**src/rtl/column_l1route_sched.sv**
```systemverilog
// Round-robin burst scheduler for the shared column-wise L1 route (QSN permuters behind a 2:1 mux).
// Optional build macro COL_L1ROUTE_ERRCHK_EN adds the sticky err_o diagnostic output.
module column_l1route_sched #(
    parameter int STRIDE_UNIT_SIZE      = 15,
    parameter int BITWIDTH_SHIFT_FACTOR = $clog2(STRIDE_UNIT_SIZE - 1),
    parameter int BURST_LEN             = 3,
    parameter int PIPE_LATENCY          = 2,
    parameter int CNT_WIDTH             = $clog2(BURST_LEN + 1)
) (
    input  logic                             sys_clk,
    input  logic                             rstn,
    input  logic                             ch_req_i,
    input  logic [BITWIDTH_SHIFT_FACTOR-1:0] ch_shift_i,
    output logic                             ch_gnt_o,
    input  logic                             vnu_req_i,
    input  logic [BITWIDTH_SHIFT_FACTOR-1:0] vnu_shift_i,
    output logic                             vnu_gnt_o,
    output logic                             sw_in_src_o,
    output logic [BITWIDTH_SHIFT_FACTOR-1:0] shift_factor_o,
    output logic                             route_valid_o,
    output logic                             route_src_o,
    output logic                             route_last_o,
    output logic                             busy_o
`ifdef COL_L1ROUTE_ERRCHK_EN
    ,
    output logic                             err_o
`endif
);

    typedef enum logic [1:0] {
        IDLE      = 2'd0,
        BURST_CH  = 2'd1,
        BURST_VNU = 2'd2
    } state_e;

    localparam logic [CNT_WIDTH-1:0] LAST_BEAT = CNT_WIDTH'(BURST_LEN - 1);

    state_e                             state_q, state_d;
    logic [CNT_WIDTH-1:0]               cnt_q, cnt_d;
    logic                               last_served_q, last_served_d;
    logic                               src_q, src_d;
    logic [BITWIDTH_SHIFT_FACTOR-1:0]   shift_q, shift_d;

    logic [PIPE_LATENCY-1:0]            pv_q, pv_d;
    logic [PIPE_LATENCY-1:0]            ps_q, ps_d;
    logic [PIPE_LATENCY-1:0]            pl_q, pl_d;

    logic                               any_req;
    logic                               last_beat;
    logic                               arb_last_served;
    logic                               next_is_vnu;
    logic                               start;
    logic [BITWIDTH_SHIFT_FACTOR-1:0]   sel_shift;

    function automatic logic shift_out_of_range(input logic [BITWIDTH_SHIFT_FACTOR-1:0] s);
        return (32'(s) >= 32'(STRIDE_UNIT_SIZE));
    endfunction

    function automatic logic [BITWIDTH_SHIFT_FACTOR-1:0] clamp_shift(
        input logic [BITWIDTH_SHIFT_FACTOR-1:0] s);
        if (shift_out_of_range(s)) begin
            return '0;
        end
        return s;
    endfunction

    // Returns 1 when the VNU should own the next burst (only meaningful if a request is pending).
    function automatic logic pick_vnu(input logic ch, input logic vnu, input logic ls_vnu);
        if (ch && vnu) begin
            return ~ls_vnu;
        end
        return vnu;
    endfunction

    assign any_req   = ch_req_i | vnu_req_i;
    assign last_beat = (state_q != IDLE) && (cnt_q == LAST_BEAT);
    // On the final beat the current owner already counts as last served for the next pick.
    assign arb_last_served = last_beat ? (state_q == BURST_VNU) : last_served_q;
    assign next_is_vnu     = pick_vnu(ch_req_i, vnu_req_i, arb_last_served);
    assign sel_shift       = next_is_vnu ? vnu_shift_i : ch_shift_i;

    always_comb begin
        state_d       = state_q;
        cnt_d         = cnt_q;
        last_served_d = last_served_q;
        src_d         = src_q;
        shift_d       = shift_q;
        start         = 1'b0;

        unique case (state_q)
            IDLE: begin
                start = any_req;
            end
            BURST_CH, BURST_VNU: begin
                if (last_beat) begin
                    last_served_d = (state_q == BURST_VNU);
                    start         = any_req;
                    if (!any_req) begin
                        state_d = IDLE;
                        cnt_d   = '0;
                        src_d   = 1'b0;
                        shift_d = '0;
                    end
                end else begin
                    cnt_d = cnt_q + CNT_WIDTH'(1);
                end
            end
            default: begin
                state_d = IDLE;
                cnt_d   = '0;
                src_d   = 1'b0;
                shift_d = '0;
            end
        endcase

        if (start) begin
            state_d = next_is_vnu ? BURST_VNU : BURST_CH;
            cnt_d   = '0;
            src_d   = next_is_vnu;
            shift_d = clamp_shift(sel_shift);
        end
    end

    always_ff @(posedge sys_clk or negedge rstn) begin
        if (!rstn) begin
            state_q       <= IDLE;
            cnt_q         <= '0;
            last_served_q <= 1'b1;
            src_q         <= 1'b0;
            shift_q       <= '0;
        end else begin
            state_q       <= state_d;
            cnt_q         <= cnt_d;
            last_served_q <= last_served_d;
            src_q         <= src_d;
            shift_q       <= shift_d;
        end
    end

    // Tag pipeline mirrors the QSN latency: stage 0 captures the beat being granted now.
    generate
        if (PIPE_LATENCY == 1) begin : g_pipe1
            assign pv_d = state_q != IDLE;
            assign ps_d = src_q;
            assign pl_d = last_beat;
        end else begin : g_pipeN
            assign pv_d = {pv_q[PIPE_LATENCY-2:0], state_q != IDLE};
            assign ps_d = {ps_q[PIPE_LATENCY-2:0], src_q};
            assign pl_d = {pl_q[PIPE_LATENCY-2:0], last_beat};
        end
    endgenerate

    always_ff @(posedge sys_clk or negedge rstn) begin
        if (!rstn) begin
            pv_q <= '0;
            ps_q <= '0;
            pl_q <= '0;
        end else begin
            pv_q <= pv_d;
            ps_q <= ps_d;
            pl_q <= pl_d;
        end
    end

    assign ch_gnt_o       = (state_q == BURST_CH);
    assign vnu_gnt_o      = (state_q == BURST_VNU);
    assign sw_in_src_o    = src_q;
    assign shift_factor_o = shift_q;
    assign route_valid_o  = pv_q[PIPE_LATENCY-1];
    assign route_src_o    = ps_q[PIPE_LATENCY-1];
    assign route_last_o   = pl_q[PIPE_LATENCY-1];
    assign busy_o         = (state_q != IDLE) || (|pv_q);

`ifdef COL_L1ROUTE_ERRCHK_EN
    logic oor_q, oor_d;
    logic err_q, err_d;

    // oor_q pulses during the first beat of a clamped burst; err_q latches it one cycle later.
    assign oor_d = start && shift_out_of_range(sel_shift);
    assign err_d = err_q | oor_q | (ch_gnt_o & vnu_gnt_o);

    always_ff @(posedge sys_clk or negedge rstn) begin
        if (!rstn) begin
            oor_q <= 1'b0;
            err_q <= 1'b0;
        end else begin
            oor_q <= oor_d;
            err_q <= err_d;
        end
    end

    assign err_o = err_q;
`endif

endmodule

```
**config.mk**
```make
export PLATFORM = ihp-sg13g2
export DESIGN_NAME = column_l1route_sched
export DESIGN_NICKNAME = d
export VERILOG_FILES = /design/src/rtl/column_l1route_sched.sv
export SDC_FILE = /design/constraint.sdc
export NUM_CORES = 1
export LEC_CHECK = 0
export ABC_AREA = 1
export BUFFER_PORTS_ARGS = -buffer_cell sg13g2_buf_2
export CORE_AREA = 35 35 98 101
export DETAILED_ROUTE_END_ITERATION = 8
export DIE_AREA = 0 0 133 136
export PLACE_DENSITY_LB_ADDON = 0.08
export SETUP_SLACK_MARGIN = 0.2
export SLEW_MARGIN = 20
export SYNTH_ARGS = -nofsm -noshare
export SYNTH_HDL_FRONTEND = slang
export SYNTH_SLANG_ARGS = --single-unit
```
**constraint.sdc**
```tcl
create_clock -name sys_clk -period 3.15 [get_ports sys_clk]
set_input_delay 0.1575 -clock sys_clk [delete_from_list [all_inputs] [get_ports sys_clk]]
set_output_delay 0.1575 -clock sys_clk [all_outputs]
set_load 0.05 [all_outputs]
```
### Word level (Yosys, flattened, before mapping)

Index checks and enable logic that the tools add are counted.

* register bits after elaboration: 16
* bits of input ports: 12
* output and inout port bits: 11

* order comparisons: 1
* add/sub/neg operators: 1
* equal/unequal tests: 7
* reductions and logical operators: 9
* bitwise operators: 2
* multiplexer cells: 27

Operator list (count)
* two-way mux 4 bit: 6
* two-way mux 2 bit: 6
* two-way mux 1 bit: 10
* case mux 2 bit (2 select lines): 2
* case mux 4 bit (2 select lines): 1
* inequality test 3 bit, second input constant: 2
* equality test 2 bit, second input constant: 2
* >= comparator 4 bit, second input constant: 1
* inequality test 4 bit, second input constant: 1
* case mux 1 bit (2 select lines): 2
* OR reduction 2 bit: 2
* AND reduction 3 bit: 1
* adder 2 x 1 -> 2 bit, second input constant: 1
* equality test 2 x 1 -> 1 bit, second input constant: 1
* logical AND 1 bit: 2
* logical NOT 2 bit: 1
* inequality test 2 bit, second input constant: 1
* AND reduction 2 bit: 1
* nonzero test 2 bit: 1
* logical OR 1 bit: 1
* NOT 1 bit: 1
* OR 1 bit: 1

### Depth between registers and ports, before layout

* word-level depth: 12
* gate-level depth with buffers: 13
* depth with buffers taken out: 13

### Worst setup path before layout

Ideal clock, no wire load.

* kind: reg2reg
* start: register state_q[1]
* end: register shift_q[0] (netlist: shift_factor_o[0])
* path slack: 1648 ps
* data arrival time: 1384 ps
* buffers on the path: 0
* clock period less this slack: 1502 ps
* cell stages (with the launch flop): 13
* setup time: 118 ps
* cells stage by stage: dfrbpq_1 -> inv_2 -> nor2_1 -> nand2_1 -> nand2_2 -> nand2_2 -> nand2_2 -> nand2b_1 -> nand2_2 -> nor2_2 -> nand2_2 -> nand3_1 -> nand2_1

RTL lines
* start, declared: line 38 `state_e state_q, state_d;`
* start signal, assigned: line 132 `state_q <= state_d;`
* equality test 2 bit (*)
* via vnu_gnt_o: line 17 `output logic vnu_gnt_o,`
* two-way mux 1 bit: line 78 `assign arb_last_served = last_beat ? (state_q == BURST_VNU) : last_served_q;`
* NOT 1 bit: line 70 `return ~ls_vnu;`
* two-way mux 1 bit: line 69 `if (ch && vnu) begin`
* two-way mux 1 bit: line 72 `return vnu;`
* two-way mux 4 bit: line 80 `assign sel_shift = next_is_vnu ? vnu_shift_i : ch_shift_i;`
* >= comparator 4 bit: line 56 `return (32'(s) >= 32'(STRIDE_UNIT_SIZE));`
* two-way mux 1 bit: line 61 `if (shift_out_of_range(s)) begin`
* two-way mux 1 bit: line 116 `if (start) begin`
* two-way mux 4 bit: line 64 `return s;`
* two-way mux 4 bit: line 116
* end signal, assigned: line 136 `shift_q <= shift_d;`
* end, declared: line 42 `logic [BITWIDTH_SHIFT_FACTOR-1:0] shift_q, shift_d;`

Mark *: on every way through the listed nets, which the timed path passes. The rest lies on a longest branch. The select of a mux whose other input is x is not followed.
A chain may end at the register's enable or synchronous reset.

### Final worst setup path

* start: register state_q[1]
* end: register shift_q[2] (netlist: shift_factor_o[2])

* cells in the longest elaborated chain, start to end: 12

Ends and longest elaborated chain
* nonzero test 2 bit: line 76 `assign last_beat = (state_q != IDLE) && (cnt_q == LAST_BEAT);`
* logical AND 1 bit: line 76
* two-way mux 1 bit: line 78
* NOT 1 bit: line 70
* two-way mux 1 bit: line 69
* two-way mux 1 bit: line 72
* two-way mux 4 bit: line 80
* >= comparator 4 bit: line 56
* two-way mux 1 bit: line 61
* two-way mux 1 bit: line 116
* two-way mux 4 bit: line 64
* two-way mux 4 bit: line 116

Several ways; a longest one is shown, not always the timed one. The select of a mux whose other input is x is not followed.

==> impl_metrics.tcl <==
set metrics [dict create \
    start_kind "flip-flop" \
    busiest_layer "Metal2" \
    die_area_sq_um 18100 \
    gp_congestion 0.512 \
    ant_nets 0 \
    wire_per_inst_um 22.7 \
    die_w_um 133 \
    ir_drop_uv 1610 \
    r2r_slack_ns 2.00 \
    drive_gt1_share_pct 37.6 \
    slew_headroom_pct 92.4 \
    critPathCaptureType "flip-flop" \
    synth_comb_area_leader "simple AND/OR/NAND/NOR gates" \
    yosysSeqAreaShare_pct 55.1 \
    status "finished, final reports clean" \
    cts_resized 0 \
    synth_compound_area_share_pct 3.40 \
    areaGrowthSynthToFinish_pct 19.9 \
    core_sq_um 3800 \
    routed_via_density 5.02 \
    final_core_util_pct 42.0 \
    grt.metal3_usage_pct 4.03 \
    finalCriticalPeriod_ns 1.15 \
    leakage_nw 143 \
    path_buf_inv 1 \
    antenna_found_initial 0 \
    final_cells 117 \
    reg2reg_from "state_q[1]" \
    synth.avg_cell_area_sq_um 15.3 \
    holdCritPathClass "in -> async" \
    ys_ff_latch 15 \
    drv_fanout 0 \
    cts_tree "done" \
    path_clk_slew_ns 0.05 \
    path_common_cell "nand2_2" \
    synthMuxAreaShare_pct 1.36 \
    crit_chain "inv_2, nor2_1, nand2_1, nand2_2, nand2_2, nand2_2, nand2b_1, nand2_2, nor2_2, nand2_2, nand3_1, nand2_1" \
    placed_area_sq_um 1550 \
    initial_core_util_pct 35.1 \
    metal4_usage_pct 0 \
    dp.cells 111 \
    power.density_nw_per_um2 464 \
    setup.worst_path.end "shift_factor_o[2]" \
    crit_path_top_delay_cell "dfrbpq_1" \
    die_h_um 136 \
    fin_nets 130 \
    diodes 0 \
    cp_num_cells 12 \
    finClkSkew_ns 0.00727 \
    nWellTaps 0 \
    syn_area_sq_um 1330 \
    grt_pass1_vias 583 \
    clock_path_buffers 2 \
    worstPathArrival_ns 1.21 \
    reg2reg_to "shift_factor_o[2]" \
    worstSetupPathType "reg -> reg" \
    yosysWarningCount 1 \
    slowest_delay_ns 0.24 \
    io_buffers 22 \
    layout_common_cells "27 x buf_2, 15 x inv_1, 15 x dfrbpq_1" \
    drt_wl_total_um 2660 \
    firstDrtPassIters 2 \
    dp_hpwl_um 2250 \
    fmax_ghz 0.871 \
    final-hold-violation-count 0 \
    via_count 587 \
    grt_pass1_wl_um 3760 \
    gr-usage-all-layers_pct 2.04 \
    yosys.area_share.simple_pct 32.5 \
    grt_overflow_total 0 \
    required_ns 3.21 \
    syn_nets 99 \
    rsz0062_at_grt "false" \
    cts_max_level 2 \
    critPathMaxFanout 6 \
    drv_cap 0 \
    cts-hold-fix-buffers 0 \
    cts_buffers 5 \
    synth-xor-area-share_pct 0 \
    clk_latency_ns 0.18 \
    final_area_sq_um 1600 \
    critPathLaunch "state_q[1]" \
    tns_ns 0 \
    drt_iter0_markers 19 \
    post-cts-setup-buffers 0 \
    num_rows 16 \
    reg2regPathDepth 12 \
    fin_crit_sh_pct 36.5 \
    postSynthCellCount 87 \
    worst_pin_slew_ns 0.190 \
    io_pins 23 \
    critical_path.top_delay_family "simple AND/OR/NAND/NOR gates" \
    grt_use_metal2_pct 4.11 \
    grt_max_degree 8 \
    drc 0 \
    clock_sinks 15 \
    root_buffer "buf_2" \
    final_common_cell "buf_2" \
    slew_viol_final 0 \
    ys_types 15 \
    setup_viol 0 \
]
-- how the worst min path moves through the flow --
stage	depth (start not counted)	endpoint	slack, ns
finish	1	ps_q[0]	0.18
global route	1	ps_q[0]	0.16
CTS	1	ps_q[0]	0.17
detailed placement	0	ps_q[1]	0.19
global placement	0	pl_q[1]	0.19
floorplan	0	pl_q[1]	0.18
-- flip-flops by register name, indices dropped and copies added, names as in the netlist --
name,flops
shift_factor_o,4
cnt_q,2
pl_q,2
ps_q,2
pv_q,2
state_q,2
last_served_q,1
-- layout make-up --
class	instances	area, sq um
Clock inverter	1	5.44
Fill cell	250	2200
Inverter	17	102
Sequential cell	15	735
Clock buffer	5	45.4
Multi-Input combinational cell	55	497
Timing Repair Buffer	24	214
-- cells in the mapped netlist --
cell / instances / share of area (%)
nand3_1: 8 / 5.4
nor2_1: 9 / 4.9
a21oi_1: 2 / 1.4
o21ai_1: 3 / 2.0
inv_1: 14 / 5.7
nand2b_1: 3 / 2.0
nor2b_1: 1 / 0.68
nand2_2: 11 / 9.0
mux2_1: 1 / 1.4
nor2_2: 3 / 2.4
inv_4: 1 / 0.82
nand3b_1: 1 / 0.95
nand2_1: 13 / 7.1
inv_2: 2 / 1.1
dfrbpq_1: 15 / 55
-- per-stage QoR --
stage	setup WS [ns]	power (mW)	hold slack, ns
after detailed placement	2.01	0.678	0.186
final	2.00	0.742	0.179
after floorplan	1.65	0.592	0.184
after CTS	1.98	0.753	0.173
after global routing	1.89	0.784	0.164
after global placement	2.03	0.681	0.186
-- power breakdown --
group / switching, mW / internal (mW) / total, mW
clock network: 0.0421 / 0.0323 / 0.0745
registers: 0.0238 / 0.364 / 0.388
logic: 0.199 / 0.0803 / 0.280
-- per-layer routing --
layer	part of all wire (%)	vias to the layer above	wire (um)
Metal3	54	2	1430
Metal1	-	334	-
Metal5	0	-	0
Metal2	46	251	1220
Metal4	0.11	0	3
-- kinds of logic after synthesis --
kind of cell,count (synthesis)
AOI/OAI and AO/OA,5
muxes,1
buffers and inverters,17
DFF,15
and+or+nand+nor,49
Note: power is estimated with default switching activity, not from simulation.
